The PDK used here is ASAP7 with modified .lib files: the timing, capacitance and power values were changed, while the .lef, .gds and wire RC files are unchanged. All results below are for the modified .lib, and differ from what the original PDK gives.

**src/rtl/debounce_edge_detect_pkg.sv**
```systemverilog
// Shared definitions for the debounced edge detector: edge-mode encodings
// and the debounce counter width helper.
package debounce_edge_detect_pkg;

    typedef enum logic [1:0] {
        MODE_OFF  = 2'b00,
        MODE_RISE = 2'b01,
        MODE_FALL = 2'b10,
        MODE_BOTH = 2'b11
    } edge_mode_e;

    // A single-cycle filter still needs a 1-bit counter to stay well formed.
    function automatic int cnt_width(input int cycles);
        if (cycles <= 2) begin
            return 1;
        end
        return $clog2(cycles);
    endfunction

endpackage

```
**src/rtl/debounce_edge_detect_if.sv**
```systemverilog
// Channel bundle for the debounced edge detector: raw inputs and controls in,
// filtered level, edge pulses, sticky flags and interrupt out.
interface debounce_edge_detect_if #(
    parameter int CHANNELS = 4
);
    logic [CHANNELS-1:0]   SIGNAL;
    logic [2*CHANNELS-1:0] MODE;
    logic [CHANNELS-1:0]   CLEAR;
    logic [CHANNELS-1:0]   LEVEL;
    logic [CHANNELS-1:0]   EDGE;
    logic [CHANNELS-1:0]   PENDING;
    logic                  IRQ;

    modport master (
        output SIGNAL, MODE, CLEAR,
        input  LEVEL, EDGE, PENDING, IRQ
    );

    modport slave (
        input  SIGNAL, MODE, CLEAR,
        output LEVEL, EDGE, PENDING, IRQ
    );
endinterface

```
**src/rtl/debounce_edge_detect_channel.sv**
```systemverilog
// One input bit: synchroniser chain, persistence counter, debounced level and
// mode-qualified edge pulse (edge_next is the pulse one cycle early).
module debounce_channel
    import debounce_edge_detect_pkg::*;
#(
    parameter int   SYNC_STAGES     = 2,
    parameter int   DEBOUNCE_CYCLES = 4,
    parameter logic RESET_LEVEL     = 1'b0
) (
    input  logic       CLK,
    input  logic       RESET,
    input  logic       signal,
    input  edge_mode_e mode,
    output logic       level,
    output logic       edge_pulse,
    output logic       edge_next
);
    localparam int            CW      = cnt_width(DEBOUNCE_CYCLES);
    localparam logic [CW-1:0] CNT_MAX = CW'(DEBOUNCE_CYCLES - 1);

    logic [SYNC_STAGES-1:0] sync_reg;
    logic [CW-1:0]          cnt_reg, cnt_next;
    logic                   level_reg, level_next;
    logic                   edge_reg;
    logic                   sample;
    logic                   rise_en, fall_en;

    assign sample  = sync_reg[SYNC_STAGES-1];
    assign rise_en = (mode == MODE_RISE) || (mode == MODE_BOTH);
    assign fall_en = (mode == MODE_FALL) || (mode == MODE_BOTH);

    // Any sample matching the current level restarts the persistence count.
    always_comb begin
        cnt_next   = '0;
        level_next = level_reg;
        edge_next  = 1'b0;
        if (sample != level_reg) begin
            if (cnt_reg == CNT_MAX) begin
                level_next = sample;
                edge_next  = sample ? rise_en : fall_en;
            end else begin
                cnt_next = cnt_reg + CW'(1);
            end
        end
    end

    always_ff @(posedge CLK or posedge RESET) begin
        if (RESET) begin
            sync_reg  <= {SYNC_STAGES{RESET_LEVEL}};
            cnt_reg   <= '0;
            level_reg <= RESET_LEVEL;
            edge_reg  <= 1'b0;
        end else begin
            sync_reg  <= {sync_reg[SYNC_STAGES-2:0], signal};
            cnt_reg   <= cnt_next;
            level_reg <= level_next;
            edge_reg  <= edge_next;
        end
    end

    assign level      = level_reg;
    assign edge_pulse = edge_reg;
endmodule

```
**src/rtl/debounce_edge_detect.sv**
```systemverilog
// N-channel debounced edge detector: per-channel filters plus sticky PENDING
// flags with software clear and a combined registered interrupt.
module debounce_edge_detect
    import debounce_edge_detect_pkg::*;
#(
    parameter int   CHANNELS        = 4,
    parameter int   SYNC_STAGES     = 2,
    parameter int   DEBOUNCE_CYCLES = 4,
    parameter logic RESET_LEVEL     = 1'b0
) (
    input  logic                  CLK,
    input  logic                  RESET,
    debounce_edge_detect_if.slave bus
);
    logic [CHANNELS-1:0] level_w;
    logic [CHANNELS-1:0] edge_w;
    logic [CHANNELS-1:0] edge_next_w;
    logic [CHANNELS-1:0] pending_reg, pending_next;
    logic                irq_reg;

    generate
        for (genvar gi = 0; gi < CHANNELS; gi++) begin : g_chan
            debounce_channel #(
                .SYNC_STAGES    (SYNC_STAGES),
                .DEBOUNCE_CYCLES(DEBOUNCE_CYCLES),
                .RESET_LEVEL    (RESET_LEVEL)
            ) u_chan (
                .CLK       (CLK),
                .RESET     (RESET),
                .signal    (bus.SIGNAL[gi]),
                .mode      (edge_mode_e'(bus.MODE[2*gi +: 2])),
                .level     (level_w[gi]),
                .edge_pulse(edge_w[gi]),
                .edge_next (edge_next_w[gi])
            );
        end
    endgenerate

    // A new edge outranks a simultaneous clear so no event is lost.
    assign pending_next = (pending_reg & ~bus.CLEAR) | edge_next_w;

    always_ff @(posedge CLK or posedge RESET) begin
        if (RESET) begin
            pending_reg <= '0;
            irq_reg     <= 1'b0;
        end else begin
            pending_reg <= pending_next;
            irq_reg     <= |pending_next;
        end
    end

    assign bus.LEVEL   = level_w;
    assign bus.EDGE    = edge_w;
    assign bus.PENDING = pending_reg;
    assign bus.IRQ     = irq_reg;
endmodule

```
**src/flat_wrapper.sv**
```systemverilog
// flat-port wrapper written by rule: the top's interface ports become plain ports
module debounce_edge_detect_flat import debounce_edge_detect_pkg::*;
#(
    parameter int   CHANNELS        = 4,
    parameter int   SYNC_STAGES     = 2,
    parameter int   DEBOUNCE_CYCLES = 4,
    parameter logic RESET_LEVEL     = 1'b0
)
  (CLK, RESET, bus_SIGNAL, bus_MODE, bus_CLEAR, bus_LEVEL, bus_EDGE, bus_PENDING, bus_IRQ);
  debounce_edge_detect_if #(.CHANNELS(CHANNELS)) bus_i ();
  input  logic CLK;
  input  logic RESET;
  input wire logic [$bits(bus_i.SIGNAL)-1:0] bus_SIGNAL;
  input wire logic [$bits(bus_i.MODE)-1:0] bus_MODE;
  input wire logic [$bits(bus_i.CLEAR)-1:0] bus_CLEAR;
  output wire logic [$bits(bus_i.LEVEL)-1:0] bus_LEVEL;
  output wire logic [$bits(bus_i.EDGE)-1:0] bus_EDGE;
  output wire logic [$bits(bus_i.PENDING)-1:0] bus_PENDING;
  output wire logic [$bits(bus_i.IRQ)-1:0] bus_IRQ;
  assign bus_i.SIGNAL = bus_SIGNAL;
  assign bus_i.MODE = bus_MODE;
  assign bus_i.CLEAR = bus_CLEAR;
  assign bus_LEVEL = bus_i.LEVEL;
  assign bus_EDGE = bus_i.EDGE;
  assign bus_PENDING = bus_i.PENDING;
  assign bus_IRQ = bus_i.IRQ;
  debounce_edge_detect #(.CHANNELS(CHANNELS), .SYNC_STAGES(SYNC_STAGES), .DEBOUNCE_CYCLES(DEBOUNCE_CYCLES), .RESET_LEVEL(RESET_LEVEL)) u_core (.CLK(CLK), .RESET(RESET), .bus(bus_i));
endmodule
```
**config.mk**
```make
export PLATFORM = asap7
export DESIGN_NAME = debounce_edge_detect_flat
export DESIGN_NICKNAME = d
export VERILOG_FILES = /design/src/rtl/debounce_edge_detect_pkg.sv /design/src/rtl/debounce_edge_detect_if.sv /design/src/rtl/debounce_edge_detect_channel.sv /design/src/rtl/debounce_edge_detect.sv /design/src/flat_wrapper.sv
export SDC_FILE = /design/constraint.sdc
export NUM_CORES = 1
export LEC_CHECK = 0
export BC_NLDM_LIB_FILES = /design/modified/asap7sc7p5t_AO_RVT_FF_nldm_211120.lib /design/modified/asap7sc7p5t_INVBUF_RVT_FF_nldm_220122.lib /design/modified/asap7sc7p5t_OA_RVT_FF_nldm_211120.lib /design/modified/asap7sc7p5t_SIMPLE_RVT_FF_nldm_211120.lib /design/modified/asap7sc7p5t_SEQ_RVT_FF_nldm_220123.lib
export BUFFER_PORTS_ARGS = -buffer_cell BUFx4_ASAP7_75t_R
export CORE_ASPECT_RATIO = 1.25
export CORE_MARGIN = 1
export CORE_UTILIZATION = 49
export CORNER = BC
export CTS_BUF_LIST = BUFx4_ASAP7_75t_R
export DETAILED_ROUTE_END_ITERATION = 8
export PLACE_DENSITY = 0.81
export SYNTH_ARGS = -nofsm -noshare
export SYNTH_HDL_FRONTEND = slang
export SYNTH_SLANG_ARGS = --single-unit
export TNS_END_PERCENT = 100
```
**constraint.sdc**
```tcl
# times in ps, capacitances in fF
create_clock -name CLK -period 160 [get_ports CLK]
set_clock_uncertainty 15 [all_clocks]
set_input_delay 16 -clock CLK [delete_from_list [all_inputs] [get_ports CLK]]
set_output_delay 16 -clock CLK [all_outputs]
set_load 5 [all_outputs]
```
**asap7_excerpts/config.mk**
```make
# Some lines of asap7/config.mk
# A value set with ?= is a default, which the design's own settings replace.
export DONT_USE_CELLS          = *x1p*_ASAP7* *xp*_ASAP7*
export DONT_USE_CELLS          += SDF* ICG*
export IO_PLACER_H             ?= M4
export IO_PLACER_V             ?= M5
export MIN_ROUTING_LAYER       ?= M2
export MIN_CLK_ROUTING_LAYER   ?= M4
export MAX_ROUTING_LAYER       ?= M7
```
**asap7_excerpts/tech.lef**
```lef
# Some lines of asap7/lef/asap7_tech_1x_201209.lef
LAYER M1
  TYPE ROUTING ;
  DIRECTION VERTICAL ;
  PITCH 0.036 ;
  WIDTH 0.018 ;
END M1
LAYER M2
  TYPE ROUTING ;
  DIRECTION HORIZONTAL ;
  WIDTH 0.018 ;
  PITCH 0.045 0.036 ;
END M2
LAYER M3
  TYPE ROUTING ;
  DIRECTION VERTICAL ;
  PITCH 0.036 ;
  WIDTH 0.018 ;
END M3
LAYER M4
  TYPE ROUTING ;
  DIRECTION HORIZONTAL ;
  PITCH 0.048 ;
  WIDTH 0.024 ;
END M4
LAYER M5
  TYPE ROUTING ;
  DIRECTION VERTICAL ;
  PITCH 0.048 ;
  WIDTH 0.024 ;
END M5
LAYER M6
  TYPE ROUTING ;
  DIRECTION HORIZONTAL ;
  PITCH 0.064 ;
  WIDTH 0.032 ;
END M6
LAYER M7
  TYPE ROUTING ;
  DIRECTION VERTICAL ;
  PITCH 0.064 ;
  WIDTH 0.032 ;
  TYPE ROUTING ;
  DIRECTION VERTICAL ;
END M7
# Some lines of asap7/lef/asap7sc7p5t_28_R_1x_220121a.lef
SITE asap7sc7p5t
  CLASS CORE ;
  SIZE 0.054 BY 0.270 ;
END asap7sc7p5t
```
**asap7_excerpts/setRC.tcl**
```tcl
# Some lines of asap7/setRC.tcl
# kohm/um and fF/um, for estimates until the routed wires are extracted.
set_layer_rc -layer M2 -resistance 4.62311E-02 -capacitance 1.84542E-01
set_layer_rc -layer M3 -resistance 3.63251E-02 -capacitance 1.53955E-01
set_layer_rc -layer M4 -resistance 2.03083E-02 -capacitance 1.89434E-01
set_layer_rc -layer M5 -resistance 1.93005E-02 -capacitance 1.71593E-01
set_layer_rc -layer M6 -resistance 1.18619E-02 -capacitance 1.76146E-01
set_layer_rc -layer M7 -resistance 1.25311E-02 -capacitance 1.47030E-01
set_wire_rc -signal -resistance 3.23151E-02 -capacitance 1.73323E-01
set_wire_rc -clock -resistance 5.13971E-02 -capacitance 1.44549E-01
```
**asap7_excerpts/modified/cells.lib**
```liberty
/* modified .lib: these are not the original PDK's values */
/* Excerpt of the modified library that the flow read. It holds, for a selection of cell families,
   the type with the most total area after synthesis of run 1. Some cells of the worst setup path
   after layout of run 1 are included. Some of that path's arcs have their delay table, with only
   the index points near the path's slews and loads. Further tables are examples, with their first
   few index points only. Units and nominal conditions, the same in each file, are given once. Other
   cells, attributes and tables are omitted. */
/* /design/modified/asap7sc7p5t_AO_RVT_FF_nldm_211120.lib (modified) */
library (asap7sc7p5t_AO_RVT_FF_nldm_211120) {
  delay_model : table_lookup;
  capacitive_load_unit (1,ff);
  leakage_power_unit : "1pW";
  time_unit : "1ps";
  voltage_unit : "1V";
  nom_voltage : 0.77;
  lu_table_template (delay_template_7x7_x1) {
    variable_1 : input_net_transition;
    variable_2 : total_output_net_capacitance;
  }
  cell (AO21x2_ASAP7_75t_R) {
    area : 0.10206;
    leakage_power () {
      value : 91.9807;
    }
    pin (Y) {
      direction : output;
      function : "(A1 * A2) + (B)";
      timing () {
        related_pin : "A1";
        timing_sense : positive_unate;
        timing_type : combinational;
        cell_rise (delay_template_7x7_x1) {
          index_1 ("5, 10");
          index_2 ("1.44, 2.88, 5.76");
          values ( \
            "11.3854, 13.309, 16.6233", \
            "12.0895, 14.0128, 17.3227" \
          );
        }
      }
    }
    pin (A1) {
      direction : input;
      capacitance : 0.532886;
    }
    pin (A2) {
      direction : input;
      capacitance : 0.54658;
    }
    pin (B) {
      direction : input;
      capacitance : 0.546797;
    }
  }
}
/* /design/modified/asap7sc7p5t_INVBUF_RVT_FF_nldm_220122.lib (modified) */
library (asap7sc7p5t_INVBUF_RVT_FF_nldm_211120) {
  lu_table_template (delay_template_7x7_x1) {
    variable_1 : input_net_transition;
    variable_2 : total_output_net_capacitance;
  }
  power_lut_template (power_template_7x7_x1) {
    variable_1 : input_transition_time;
    variable_2 : total_output_net_capacitance;
  }
  cell (BUFx2_ASAP7_75t_R) {
    area : 0.0729;
    leakage_power () {
      value : 65.2339;
    }
    pin (Y) {
      direction : output;
      function : "A";
    }
    pin (A) {
      direction : input;
      capacitance : 0.755925;
    }
  }
  cell (BUFx4_ASAP7_75t_R) {
    area : 0.10206;
    pin (Y) {
      direction : output;
      function : "A";
      timing () {
        related_pin : "A";
        timing_sense : positive_unate;
        timing_type : combinational;
        cell_rise (delay_template_7x7_x1) {
          index_1 ("10, 20, 40");
          index_2 ("2.88, 5.76");
          values ( \
            "17.1538, 19.5572", \
            "19.8963, 22.224", \
            "24.4537, 26.8189" \
          );
        }
      }
    }
    pin (A) {
      direction : input;
      capacitance : 0.762375;
    }
  }
  cell (INVx1_ASAP7_75t_R) {
    area : 0.04374;
    leakage_power () {
      value : 30.9854;
    }
    pin (Y) {
      direction : output;
      function : "!A";
      internal_power () {
        related_pin : "A";
        rise_power (power_template_7x7_x1) {
          index_1 ("5, 10");
          index_2 ("0.72, 1.44");
          values ( \
            "0.302861, 0.311919", \
            "0.291603, 0.297055" \
          );
        }
      }
    }
    pin (A) {
      direction : input;
      capacitance : 0.868319;
    }
  }
  cell (INVx3_ASAP7_75t_R) {
    area : 0.0729;
    pin (Y) {
      direction : output;
      function : "!A";
      timing () {
        related_pin : "A";
        timing_sense : negative_unate;
        timing_type : combinational;
        cell_rise (delay_template_7x7_x1) {
          index_1 ("20, 40");
          index_2 ("1.44, 2.88");
          values ( \
            "5.41707, 7.10304", \
            "7.17911, 9.49575" \
          );
        }
      }
    }
    pin (A) {
      direction : input;
      capacitance : 2.4885;
    }
  }
}
/* /design/modified/asap7sc7p5t_OA_RVT_FF_nldm_211120.lib (modified) */
library (asap7sc7p5t_OA_RVT_FF_nldm_211120) {
  lu_table_template (delay_template_7x7_x1) {
    variable_1 : input_net_transition;
    variable_2 : total_output_net_capacitance;
  }
  cell (OA21x2_ASAP7_75t_R) {
    area : 0.10206;
    leakage_power () {
      value : 130.232;
    }
    pin (Y) {
      direction : output;
      function : "(A1 * B) + (A2 * B)";
      timing () {
        related_pin : "A1";
        timing_sense : positive_unate;
        timing_type : combinational;
        cell_rise (delay_template_7x7_x1) {
          index_1 ("5, 10");
          index_2 ("1.44, 2.88, 5.76");
          values ( \
            "13.5709, 15.7666, 19.5278", \
            "14.839, 17.0352, 20.7934" \
          );
        }
      }
    }
    pin (A1) {
      direction : input;
      capacitance : 0.562705;
    }
    pin (A2) {
      direction : input;
      capacitance : 0.590126;
    }
    pin (B) {
      direction : input;
      capacitance : 0.579052;
    }
  }
}
/* /design/modified/asap7sc7p5t_SIMPLE_RVT_FF_nldm_211120.lib (modified) */
library (asap7sc7p5t_SIMPLE_RVT_FF_nldm_250407) {
  lu_table_template (delay_template_7x7) {
    variable_1 : input_net_transition;
    variable_2 : total_output_net_capacitance;
  }
  power_lut_template (power_template_7x7) {
    variable_1 : input_transition_time;
    variable_2 : total_output_net_capacitance;
  }
  cell (AND2x2_ASAP7_75t_R) {
    area : 0.08748;
    cell_leakage_power : 95.0451;
    leakage_power () {
      value : 95.0451;
    }
    pin (Y) {
      direction : output;
      function : "(A * B)";
      timing () {
        related_pin : "A";
        timing_sense : positive_unate;
        timing_type : combinational;
        cell_rise (delay_template_7x7) {
          index_1 ("5, 10");
          index_2 ("1.44, 2.88, 5.76");
          values ( \
            "14.0734, 16.4832, 20.6401", \
            "15.0128, 17.4203, 21.5717" \
          );
        }
      }
    }
    pin (A) {
      direction : input;
      capacitance : 0.559872;
    }
    pin (B) {
      direction : input;
      capacitance : 0.571241;
    }
  }
  cell (NAND2x1_ASAP7_75t_R) {
    area : 0.08748;
    cell_leakage_power : 98.5808;
    leakage_power () {
      value : 98.5808;
    }
    pin (Y) {
      direction : output;
      function : "(!A) + (!B)";
      timing () {
        related_pin : "A";
        timing_sense : negative_unate;
        timing_type : combinational;
        cell_rise (delay_template_7x7) {
          index_1 ("5, 10");
          index_2 ("0.72, 1.44, 2.88");
          values ( \
            "7.28964, 9.17177, 12.8303", \
            "8.83034, 10.7237, 14.4072" \
          );
        }
      }
    }
    pin (A) {
      direction : input;
      capacitance : 1.11135;
    }
    pin (B) {
      direction : input;
      capacitance : 1.11297;
    }
  }
  cell (NOR2x1_ASAP7_75t_R) {
    area : 0.08748;
    cell_leakage_power : 34.8634;
    leakage_power () {
      value : 34.8634;
    }
    pin (Y) {
      direction : output;
      function : "(!A * !B)";
      timing () {
        related_pin : "A";
        timing_sense : negative_unate;
        timing_type : combinational;
        cell_rise (delay_template_7x7) {
          index_1 ("5, 10, 20");
          index_2 ("0.72, 1.44");
          values ( \
            "5.97205, 7.63477", \
            "7.04476, 8.76055", \
            "8.42676, 10.4725" \
          );
        }
      }
    }
    pin (A) {
      direction : input;
      capacitance : 1.37269;
    }
    pin (B) {
      direction : input;
      capacitance : 1.39128;
    }
  }
  cell (OR4x2_ASAP7_75t_R) {
    area : 0.11664;
    cell_leakage_power : 150.326;
    leakage_power () {
      value : 150.326;
    }
    pin (Y) {
      direction : output;
      function : "(A) + (B) + (C) + (D)";
      timing () {
        related_pin : "A";
        timing_sense : positive_unate;
        timing_type : combinational;
        cell_rise (delay_template_7x7) {
          index_1 ("5, 10, 20");
          index_2 ("1.44, 2.88, 5.76");
          values ( \
            "8.49289, 10.1225, 13.0627", \
            "9.63228, 11.2613, 14.2089", \
            "11.4628, 13.1129, 16.0768" \
          );
        }
      }
    }
    pin (A) {
      direction : input;
      capacitance : 0.610966;
    }
    pin (B) {
      direction : input;
      capacitance : 0.570992;
    }
    pin (C) {
      direction : input;
      capacitance : 0.568865;
    }
    pin (D) {
      direction : input;
      capacitance : 0.585635;
    }
  }
  cell (TIEHIx1_ASAP7_75t_R) {
    area : 0.04374;
    cell_leakage_power : 1.20214;
    leakage_power () {
      value : 1.20214;
    }
    pin (H) {
      direction : output;
      function : "1";
    }
  }
  cell (XOR2x2_ASAP7_75t_R) {
    area : 0.16038;
    cell_leakage_power : 130.908;
    leakage_power () {
      value : 130.908;
    }
    pin (Y) {
      direction : output;
      function : "(A * !B) + (!A * B)";
      timing () {
        related_pin : "A";
        timing_sense : non_unate;
        timing_type : combinational;
        cell_rise (delay_template_7x7) {
          index_1 ("5, 10, 20");
          index_2 ("1.44, 2.88, 5.76");
          values ( \
            "29.808, 33.1441, 38.823", \
            "31.7015, 35.0429, 40.7206", \
            "34.9945, 38.3386, 44.02" \
          );
        }
      }
      internal_power () {
        related_pin : "B";
        rise_power (power_template_7x7) {
          index_1 ("5, 10");
          index_2 ("1.44, 2.88");
          values ( \
            "1.74589, 1.76413", \
            "1.72936, 1.75128" \
          );
        }
      }
    }
    pin (A) {
      direction : input;
      capacitance : 0.866369;
    }
    pin (B) {
      direction : input;
      capacitance : 0.941114;
    }
  }
}
/* /design/modified/asap7sc7p5t_SEQ_RVT_FF_nldm_220123.lib (modified) */
library (asap7sc7p5t_SEQ_RVT_FF_nldm_220123) {
  lu_table_template (delay_template_7x7) {
    variable_1 : input_net_transition;
    variable_2 : total_output_net_capacitance;
  }
  power_lut_template (passive_power_template_7x1) {
    variable_1 : input_transition_time;
  }
  cell (DFFASRHQNx1_ASAP7_75t_R) {
    area : 0.37908;
    leakage_power () {
      value : 139.19;
    }
    pin (QN) {
      direction : output;
      function : "IQN";
      timing () {
        related_pin : "CLK";
        timing_sense : non_unate;
        timing_type : rising_edge;
        cell_fall (delay_template_7x7) {
          index_1 ("5, 10, 20, 40");
          index_2 ("1.44, 2.88, 5.76");
          values ( \
            "44.8892, 51.8998, 62.5928", \
            "46.5955, 53.6069, 64.2966", \
            "49.699, 56.72, 67.4103", \
            "54.302, 61.3127, 72.0117" \
          );
        }
      }
    }
    pin (CLK) {
      direction : input;
      capacitance : 0.578625;
      internal_power () {
        when : "(!D * !RESETN * !SETN * !QN)";
        rise_power (passive_power_template_7x1) {
          index_1 ("5, 10, 20");
          values ( \
            "0.52851, 0.520863, 0.513456" \
          );
        }
      }
    }
    pin (D) {
      direction : input;
      capacitance : 0.716943;
    }
    pin (RESETN) {
      direction : input;
      capacitance : 0.923345;
    }
    pin (SETN) {
      direction : input;
      capacitance : 1.33913;
    }
    ff (IQN,IQNN) {
      clear : "!SETN";
      clocked_on : "CLK";
      next_state : "!D";
      preset : "!RESETN";
    }
  }
}
```
# results with the modified .lib
## After elaboration in Yosys (flattened, before gate mapping)

Cells that the tools add are included.

- Register bits after elaboration: 29
- Input bits: 18
- Output and inout port bits: 13
- Logic and storage cells: 78

- $add $sub $neg: 4
- Equality and inequality tests: 20
- Mux-type cells: 20
- Bitwise operators: 3
- Reduce and logical (&&, ||, !) cells: 13

Operator list:

| operator | number |
|---|---|
| equality test 2 bit (second input constant) | 12 |
| two-way mux 2 bit | 8 |
| two-way mux 1 bit | 12 |
| adder 2 x 1 -> 2 bit (second input constant) | 4 |
| equality test 2 x 1 -> 1 bit (second input constant) | 4 |
| logical OR 1 bit | 8 |
| AND reduction 2 bit | 4 |
| bitwise AND 4 bit | 1 |
| inequality test 1 bit | 4 |
| inverter 4 bit | 1 |
| bitwise OR 4 bit | 1 |
| OR reduction 4 bit | 1 |

## Logic depth before layout (Yosys ltp)

Gate-level depths: netlist of run 1.

- Depth after elaboration: 7
- Depth in mapped cells: 5
- Mapped depth without buffers: 5

## By module

A second synthesis of run 1 with hierarchy kept.

- Cells, all modules: 109
- Area total of the unflattened synthesis: 17.496 um^2

By module, submodules not included:

| module | times used | cells each | area each (um^2) | sequential area each (um^2) |
|---|---|---|---|---|
| debounce_channel | 4 | 22 | 3.630 | 2.274 |
| debounce_edge_detect | 1 | 21 | 2.974 | 1.895 |

## Worst setup path before layout of run 1

No wires, ideal clock.

- Path type: flip-flop to flip-flop
- Start point: reg u_core.g_chan[3].u_chan.level_reg
- End point: reg u_core.irq_reg, in the netlist u_core.bus.IRQ
- Setup time: 6.1 ps
- Arrival time: 121.4 ps
- Required time: 138.9 ps
- Path slack: 17.6 ps
- Stages on the path, launching flop included: 5
- Path buffers: 0
- Clock period less this slack: 142.4 ps
- Cell sequence: DFFASRHQNx1 > AND3x1 > OA21x2 > AO21x2 > OR4x2

- Cells in the longest elaborated chain, start to end: 4

RTL lines:

| item | RTL line | RTL |
|---|---|---|
| from (decl) | debounce_edge_detect_channel.sv:23 | `logic level_reg, level_next;` |
| from (signal assigned) | debounce_edge_detect_channel.sv:56 | `level_reg <= level_next;` |
| inequality test 1 bit | debounce_edge_detect_channel.sv:37 | `if (sample != level_reg) begin` |
| two-way mux 1 bit | debounce_edge_detect_channel.sv:37 |  |
| named net u_core.g_chan[3].u_chan.edge_next | debounce_edge_detect_channel.sv:16 | `output logic edge_next` |
| bitwise OR 4 bit | debounce_edge_detect.sv:40 | `assign pending_next = (pending_reg & ~bus.CLEAR) \| edge_next_w;` |
| named net u_core.pending_next[3] | debounce_edge_detect.sv:18 | `logic [CHANNELS-1:0] pending_reg, pending_next;` |
| OR reduction 4 bit | debounce_edge_detect.sv:48 | `irq_reg <= \|pending_next;` |
| to (signal assigned) | debounce_edge_detect.sv:48 |  |
| to (decl) | debounce_edge_detect.sv:19 | `logic irq_reg;` |

The timed path passes the listed nets, and every way through them passes these cells.
A chain may end at the register's enable or synchronous reset.

## Final worst setup path of run 1

- Start point: reg u_core.g_chan[0].u_chan.level_reg
- End point: out bus_LEVEL[0]

RTL lines:

| item | RTL line | RTL |
|---|---|---|
| from (decl) | debounce_edge_detect_channel.sv:23 |  |
| from (signal assigned) | debounce_edge_detect_channel.sv:56 |  |
| to (decl) | flat_wrapper.sv:16 | `output wire logic [$bits(bus_i.LEVEL)-1:0] bus_LEVEL;` |

No word-level cell between the ends.

## Cells and area after synthesis of run 1, for the excerpt's cell types

Cells by type:

| cell type | number | area (um^2) |
|---|---|---|
| DFFASRHQNx1 | 29 | 10.993 |
| XOR2x2 | 8 | 1.283 |
| INVx1 | 22 | 0.962 |
| OA21x2 | 8 | 0.816 |
| AND2x2 | 8 | 0.700 |
| BUFx2 | 8 | 0.583 |
| AO21x2 | 4 | 0.408 |
| NAND2x1 | 4 | 0.350 |
| NOR2x1 | 4 | 0.350 |
| INVx3 | 3 | 0.219 |
| OR4x2 | 1 | 0.117 |
| TIEHIx1 | 1 | 0.044 |
| other types (2) | 9 | 0.758 |
| total | 109 | 17.583 |

## Cell delays on the worst setup path of the routed design of run 1

With extracted wires. A load is pins plus wire; the timer also models wire resistance, so a delay can differ from the table's value at that load.

- Path type: flip-flop to output port
- Launch clock arrival: 35.3 ps

Arc by arc:

| cell type | timing arc | edge in and out | wire delay to the input (ps) | input slew (ps) | fanout | output load (fF) | arc delay (ps) |
|---|---|---|---|---|---|---|---|
| DFFASRHQNx1 | CLK->QN | rise->fall | 0.0 | 12.2 | 3 | 4.37 | 59.7 |
| INVx3 | A->Y | fall->rise | 0.1 | 39.5 | 3 | 2.49 | 8.7 |
| BUFx4 | A->Y | rise->rise | 0.2 | 10.6 | 1 | 5.30 | 19.0 |

- Arrival time: 123.7 ps
- Required time: 129.0 ps
- Path slack: 5.3 ps

# results with the modified .lib
==> flow_summary_export.csv, run 1 <==
group,metric,value,unit
pwr,seq_power_share,45.2,%
pwr,p_clk_share,16.3,%
layout,drive_gt1_share,52.5,%
timing,tns,0,ps
logic_synthesis,syn-cell-area,17.6,um2
setup_path,crit_arrival,124,ps
clocking,tritoncts,"done",
timing,worst_slew_margin_rel,87.1,%
floorplanning,initial_core_util,51.3,%
timing,fmax,6460,MHz
detailed_routing,drt_wl_total,291,um
detailed_routing,detailroute.via_count,1182,
pwr,swShare,26.3,%
layout,nets,222,
global_route,grtUsageTotal,6.37,%
detailed_routing,initialDrtViolationCount,34,
global_route,grt_max_degree,19,
logic_synthesis,ys_ff_latch,29,
setup_path,critPathMaxFanout,3,
setup_path,required,129,ps
floorplanning,rows,24,
job,max_cap_viol_count,0,
detailed_routing,ant_nets,0,
logic_synthesis,synth_cell_types,14,
placement,gp_congestion,0.498,
detailed_routing,first_pass_iters,2,
floorplanning,ios,31,
pwr,p_leak,10.8,nW
placement,post-place-ws,12.9,ps
placement,place_area,22.8,um2
clocking,clk_pin_slew,12,ps
placement,dp_hpwl,214,um
pwr,p_sw,331,uW
global_route,overflow,0,
setup_path,cpPeakStageDelay,60,ps
clocking,cts_root_buffer,"BUFx4",
layout,final_cell_area,26.2,um2
layout,final_common_cell,"BUFx2",
timing,finalCriticalPeriod,155,ps
clocking,cts.htree.levels,2,
pwr,combPwrFrac,38.5,%
run_status,status,"completed",
floorplanning,core_area,34.3,um2
timing,finalCritPeriodShare,96.7,%
pwr,ir_worst_vdd,19.6,mV
pwr,power,1.26,mW
logic_synthesis,ys_seq_area_share,62.5,%
setup_path,crit_type,"reg -> out",
setup_path,crit_chain,"INVx3 -> BUFx4",
detailed_routing,wl_per_cell,1.15,um
setup_path,crit_family,"flip-flops",
logic_synthesis,synth_top_area_cell,"DFFASRHQNx1",
setup_path,worstSetupPathDepth,2,
setup_path,crit_buf_inv,2,
logic_synthesis,synth_top_area_share,62.5,%
global_route,grt_first_pass_wirelength,496,um
logic_synthesis,synth_area_per_cell,0.161,um2
hold_path,holdCritPathClass,"in -> reg",
global_route,grt_pass1_vias,1226,
pwr,power_density,48100,nW/um2
layout,mostFrequentLayoutCells,"BUFx2, BUFx4, DFFASRHQNx1, TIEHIx1, INVx1",
logic_synthesis,syn_inst,109,
detailed_routing,remaining_drc_errors,0,
clocking,clockBufferDepth,2,
layout,antenna-diode-count,0,
setup_path,start_kind,"register",
placement,numPortBuffers,30,
layout,fin_util,76.4,%
clocking,cts_inserted_buffers,5,
timing,rsz0062_at_grt,"no",
pwr,intPower,929,uW
hold_path,hold_depth,5,
detailed_routing,routed_via_density,4.69,
floorplanning,die_w,7.36,um
timing,setup_viol,0,
layout,synthToLayoutAreaGrowth,48.9,%
floorplanning,die_height,8.70,um
logic_synthesis,synth_warnings,1,
setup_path,crit_path_end_kind,"output port",
timing,setup_ws,5.26,ps
floorplanning,die_area,64.0,um2
timing,hold_violations,0,
clocking,clk_latency,36,ps
timing,drv_slew,0,
clocking,clock_sinks,29,
clocking,cts_resized,0,
setup_path,slowest_stage,"DFFASRHQNx1",
setup_path,r2r_cells,5,
timing,worstMarginPinSlew,41.2,ps
logic_synthesis,synth_area_leaders,"DFFASRHQNx1, XOR2x2, INVx1, OA21x2, AND2x2",
-- cell usage after synthesis, drive strengths merged --
| cell type | n |
|---|---|
| OR4 | 1 |
| TIEHI | 1 |
| AND3 | 8 |
| NOR2 | 4 |
| AO21 | 4 |
| XOR2 | 8 |
| DFFASRHQN | 29 |
| NAND2 | 4 |
| AND2 | 8 |
| OA21 | 8 |
| INV | 26 |
| BUF | 8 |
-- through the flow --
step                      instances  hold slack, ps
final                           252           0.758
after global routing            252           0.353
after floorplan                 137           -10.1
after CTS                       251           0.117
after global placement          208            4.37
after detailed placement        208            4.40
-- power groups by stage --
stage	combinational (mW)	clock (mW)	sequential [mW]
finish	0.484	0.205	0.570
detailed placement	0.458	0	0.579
floorplan	0.384	0	0.574
global placement	0.453	0	0.576
CTS	0.485	0.207	0.570
global route	0.499	0.214	0.574
-- layout make-up --
cell class                      count  area, um2
Sequential cell                    29       11.0
Timing Repair Buffer               68       5.90
Tie cell                           29       1.27
Multi-Input combinational cell     45       4.72
Tap cell                           48       1.40
Inverter                           26       1.24
Clock inverter                      1     0.0437
Clock buffer                        6      0.612
Fill cell                         167       8.11
-- metal layers --
layer	vias to the layer above	routed length, um	track usage [%]
M1	473	-	-
M2	622	86	11.1
M3	68	153	13.2
M4	19	32	3.27
M5	0	19	3.49
M6	0	0	0
M7	-	0	0
-- what timing repair did --
action	4_1_cts	5_1_grt
hold buffers	36	1
endpoints found under the hold margin	24	1
setup buffers	0	0
-- worst min-delay path: cells and delay by family --
| kind | cells | cell delay, ps |
|---|---|---|
| buffers and inverters | 4 | 37 |
| AOI/OAI and AO/OA | 1 | 12 |
-- logic make-up after synthesis --
family                    after synthesis  synth area share, %
xor gates and xnor gates                8                 7.30
AOI/OAI and AO/OA                      12                 6.97
buffers and inverters                  34                 10.4
and+or+nand+nor                        25                 12.6
DFF                                    29                 62.5
other                                   1                0.249
-- final timing paths --
| check | startpoint | end | slack (ps) |
|---|---|---|---|
| max reg2reg | u_core.g_chan[3].u_chan.level | u_core.bus.IRQ | 11 |
| min | bus_CLEAR[1] | u_core.bus.PENDING[1] | 0.8 |
| max | u_core.g_chan[0].u_chan.level | bus_LEVEL[0] | 5 |
| min reg2reg | u_core.g_chan[2].u_chan.sync_reg[0] | u_core.g_chan[2].u_chan.sync_reg[1] | 19 |
| min in group asynchronous | RESET | u_core.g_chan[3].u_chan.cnt_reg[0] | 10 |
| max in group asynchronous | RESET | u_core.g_chan[2].u_chan.edge_pulse | 98 |
No activity file was read; power rests on OpenSTA's default activity.
==> inputs of run 2 (changes only) <==
--- a/config.mk
+++ b/config.mk
@@ -5,15 +5,16 @@
 export SDC_FILE = /design/constraint.sdc
 export NUM_CORES = 1
 export LEC_CHECK = 0
+export ABC_AREA = 1
 export BC_NLDM_LIB_FILES = /design/modified/asap7sc7p5t_AO_RVT_FF_nldm_211120.lib /design/modified/asap7sc7p5t_INVBUF_RVT_FF_nldm_220122.lib /design/modified/asap7sc7p5t_OA_RVT_FF_nldm_211120.lib /design/modified/asap7sc7p5t_SIMPLE_RVT_FF_nldm_211120.lib /design/modified/asap7sc7p5t_SEQ_RVT_FF_nldm_220123.lib
 export BUFFER_PORTS_ARGS = -buffer_cell BUFx4_ASAP7_75t_R
 export CORE_ASPECT_RATIO = 1.25
 export CORE_MARGIN = 1
 export CORE_UTILIZATION = 49
 export CORNER = BC
-export CTS_BUF_LIST = BUFx4_ASAP7_75t_R
+export CTS_BUF_LIST = BUFx2_ASAP7_75t_R
 export DETAILED_ROUTE_END_ITERATION = 8
-export PLACE_DENSITY = 0.81
+export PLACE_DENSITY = 0.8
 export SYNTH_ARGS = -nofsm -noshare
 export SYNTH_HDL_FRONTEND = slang
 export SYNTH_SLANG_ARGS = --single-unit
# results with the modified .lib
==> flow_summary_export.csv, run 2 <==
group,metric,value,unit
timing,setup_viol,0,
run_status,status,"completed",
logic_synthesis,ys_seq_area_share,56.2,%
placement,dp_hpwl,242,um
setup_path,critPathMaxFanout,3,
logic_synthesis,synth_area_per_cell,0.149,um2
clocking,clockBufferDepth,2,
layout,seq_area,11.0,um2
pwr,power_density,41400,nW/um2
timing,tns,0,ps
placement,post-place-ws,9.28,ps
clocking,cts_resized,0,
setup_path,crit_path_end_kind,"register",
clocking,clk_pin_slew,18,ps
setup_path,crit_arrival,158,ps
timing,fmax,6470,MHz
logic_synthesis,synth_cell_types,14,
global_route,grt_first_pass_wirelength,568,um
layout,nets,253,
placement,place_area,25.2,um2
detailed_routing,initialDrtViolationCount,23,
logic_synthesis,synthArstFlopShare,100,%
layout,synthToLayoutAreaGrowth,47.4,%
clocking,clk_latency,33,ps
floorplanning,core_area,37.9,um2
logic_synthesis,yosys_most_used_dff,"DFFASRHQNx1",
setup_path,r2r-start,"u_core.g_chan[3].u_chan.sync_reg[1]",
setup_path,cpPeakStageDelay,63,ps
setup_path,crit_type,"reg -> reg",
global_route,overflow,0,
logic_synthesis,synth_area_leaders,"DFFASRHQNx1, NAND2x2, NAND2x1, INVx1, AOI21x1",
global_route,grtUsageTotal,6.55,%
logic_synthesis,syn-cell-area,19.6,um2
layout,final_common_cell,"BUFx2",
layout,nFillCells,183,
setup_path,crit_buf_inv,1,
detailed_routing,ant_nets,0,
timing,hold_violations,0,
layout,antenna-diode-count,0,
pwr,p_leak,13.4,nW
floorplanning,ios,31,
detailed_routing,first_pass_iters,3,
setup_path,slowest_stage,"DFFASRHQNx1",
global_route,grt_max_degree,18,
logic_synthesis,ys_ff_latch,29,
job,max_cap_viol_count,0,
clocking,clock_sinks,29,
floorplanning,die_height,9.06,um
logic_synthesis,synth_warnings,1,
logic_synthesis,synth_top_area_cell,"DFFASRHQNx1",
hold_path,holdCritPathClass,"in -> async",
global_route,grt_pass1_vias,1398,
timing,finalCritPeriodShare,96.5,%
detailed_routing,remaining_drc_errors,0,
clocking,cts_inserted_buffers,5,
detailed_routing,routed_via_density,4.61,
timing,worstMarginPinSlew,70.0,ps
clocking,tritoncts,"done",
setup_path,start_kind,"register",
setup_path,crit_chain,"BUFx3 -> NAND2x1 -> AOI21x1 -> AOI21x1 -> NAND2x1 -> OR2x2",
logic_synthesis,synth.top_cells.by_count,"DFFASRHQNx1, INVx1, NAND2x1, NAND2x2",
logic_synthesis,synth_top_area_share,56.2,%
timing,setup_ws,5.52,ps
timing,finalCriticalPeriod,154,ps
clocking,cts_root_buffer,"BUFx2",
pwr,ir_worst_vdd,16.9,mV
placement,numPortBuffers,30,
logic_synthesis,yosysMostFrequentCell,"DFFASRHQNx1",
setup_path,crit_start,"u_core.g_chan[3].u_chan.sync_reg[1]",
layout,mostFrequentLayoutCells,"BUFx2, BUFx4, DFFASRHQNx1, TIEHIx1, INVx1",
logic_synthesis,syn_inst,131,
detailed_routing,drt_wl_total,328,um
setup_path,r2r_cells,6,
clocking,cts.htree.levels,2,
pwr,power,1.19,mW
layout,drive_gt1_share,47.7,%
timing,drv_slew,0,
placement,gp_congestion,0.485,
layout,multi_input_area,6.44,um2
setup_path,crit_family,"flip-flops",
detailed_routing,detailroute.via_count,1315,
floorplanning,rows,25,
floorplanning,initial_core_util,51.6,%
setup_path,r2r_slack,6,ps
layout,final_cell_area,28.8,um2
timing,rsz0062_at_grt,"no",
floorplanning,die_area,69.3,um2
setup_path,required,163,ps
detailed_routing,wl_per_cell,1.15,um
floorplanning,die_w,7.65,um
timing,worst_slew_margin_rel,78.1,%
setup_path,reg2reg_to,"u_core.bus.IRQ",
[run 2: how the worst max path moves through the flow]
stage	endpoint	slack (ps)	cells past startpoint
detailed placement	u_core.bus.IRQ	9	6
global route	bus_LEVEL[1]	2	2
finish	u_core.bus.IRQ	6	6
floorplan	u_core.bus.IRQ	7	6
global placement	u_core.bus.IRQ	11	6
CTS	bus_LEVEL[1]	0.4	2
[run 2: metrics by stage]
stage / utilization (%) / hold slack (ps) / cells
after detailed placement: 66.5 / 4.42 / 236
after floorplan: - / -10.1 / 159
after global routing: 76.0 / 0.976 / 285
after CTS: 75.5 / 0.847 / 283
after global placement: 66.5 / 4.39 / 236
final: 76.0 / 1.30 / 285
[run 2: tightest hold or removal path, cell delays in order]
cell and delay, ps:
BUFx2 10, BUFx4 15, BUFx2 11, INVx1 27
[run 2: area by class of cell]
| type | count | area share (%) |
|---|---|---|
| well taps | 50 | 5.06 |
| clock inverters | 1 | 0.152 |
| flip-flops and latches | 29 | 38.2 |
| tie cells | 29 | 4.40 |
| inverters | 30 | 5.16 |
| multi-input cells | 63 | 22.4 |
| repair buffers | 77 | 23.2 |
| clock buffers | 6 | 1.52 |
[run 2: routing by layer]
| layer | vias up | routed length (um) | global-route usage (%) | part of all wire [%] |
|---|---|---|---|---|
| M1 | 547 | - | - | - |
| M2 | 700 | 106 | 10.9 | 32 |
| M3 | 50 | 187 | 15.4 | 57 |
| M4 | 18 | 20 | 2.80 | 6.1 |
| M5 | 0 | 14 | 2.48 | 4.3 |
| M6 | 0 | 0 | 0 | 0 |
| M7 | - | 0 | 0 | 0 |
[run 2: report_power, final]
group	switching, mW	total, mW	internal [mW]
Clock	0.0962	0.159	0.0628
Combinational	0.226	0.484	0.258
Sequential	0.0565	0.551	0.494
[run 2: cell families (layout without fill, tap and decap cells)]
kind of cell	count (synthesis)	after routing	share of synthesized area [%]
AO/OA/AOI/OAI	12	12	6.56
AND/OR/NAND/NOR	51	51	26.4
buffers and inverters	38	114	10.6
other	1	29	0.224
flip-flops	29	29	56.2
[run 2: timing repair]
item | 4_1_cts | 5_1_grt
setup endpoints to repair | 2 | 2
setup buffers | 2 | 2
endpoints found under the hold margin | 25 | 0
hold buffers | 38 | 0
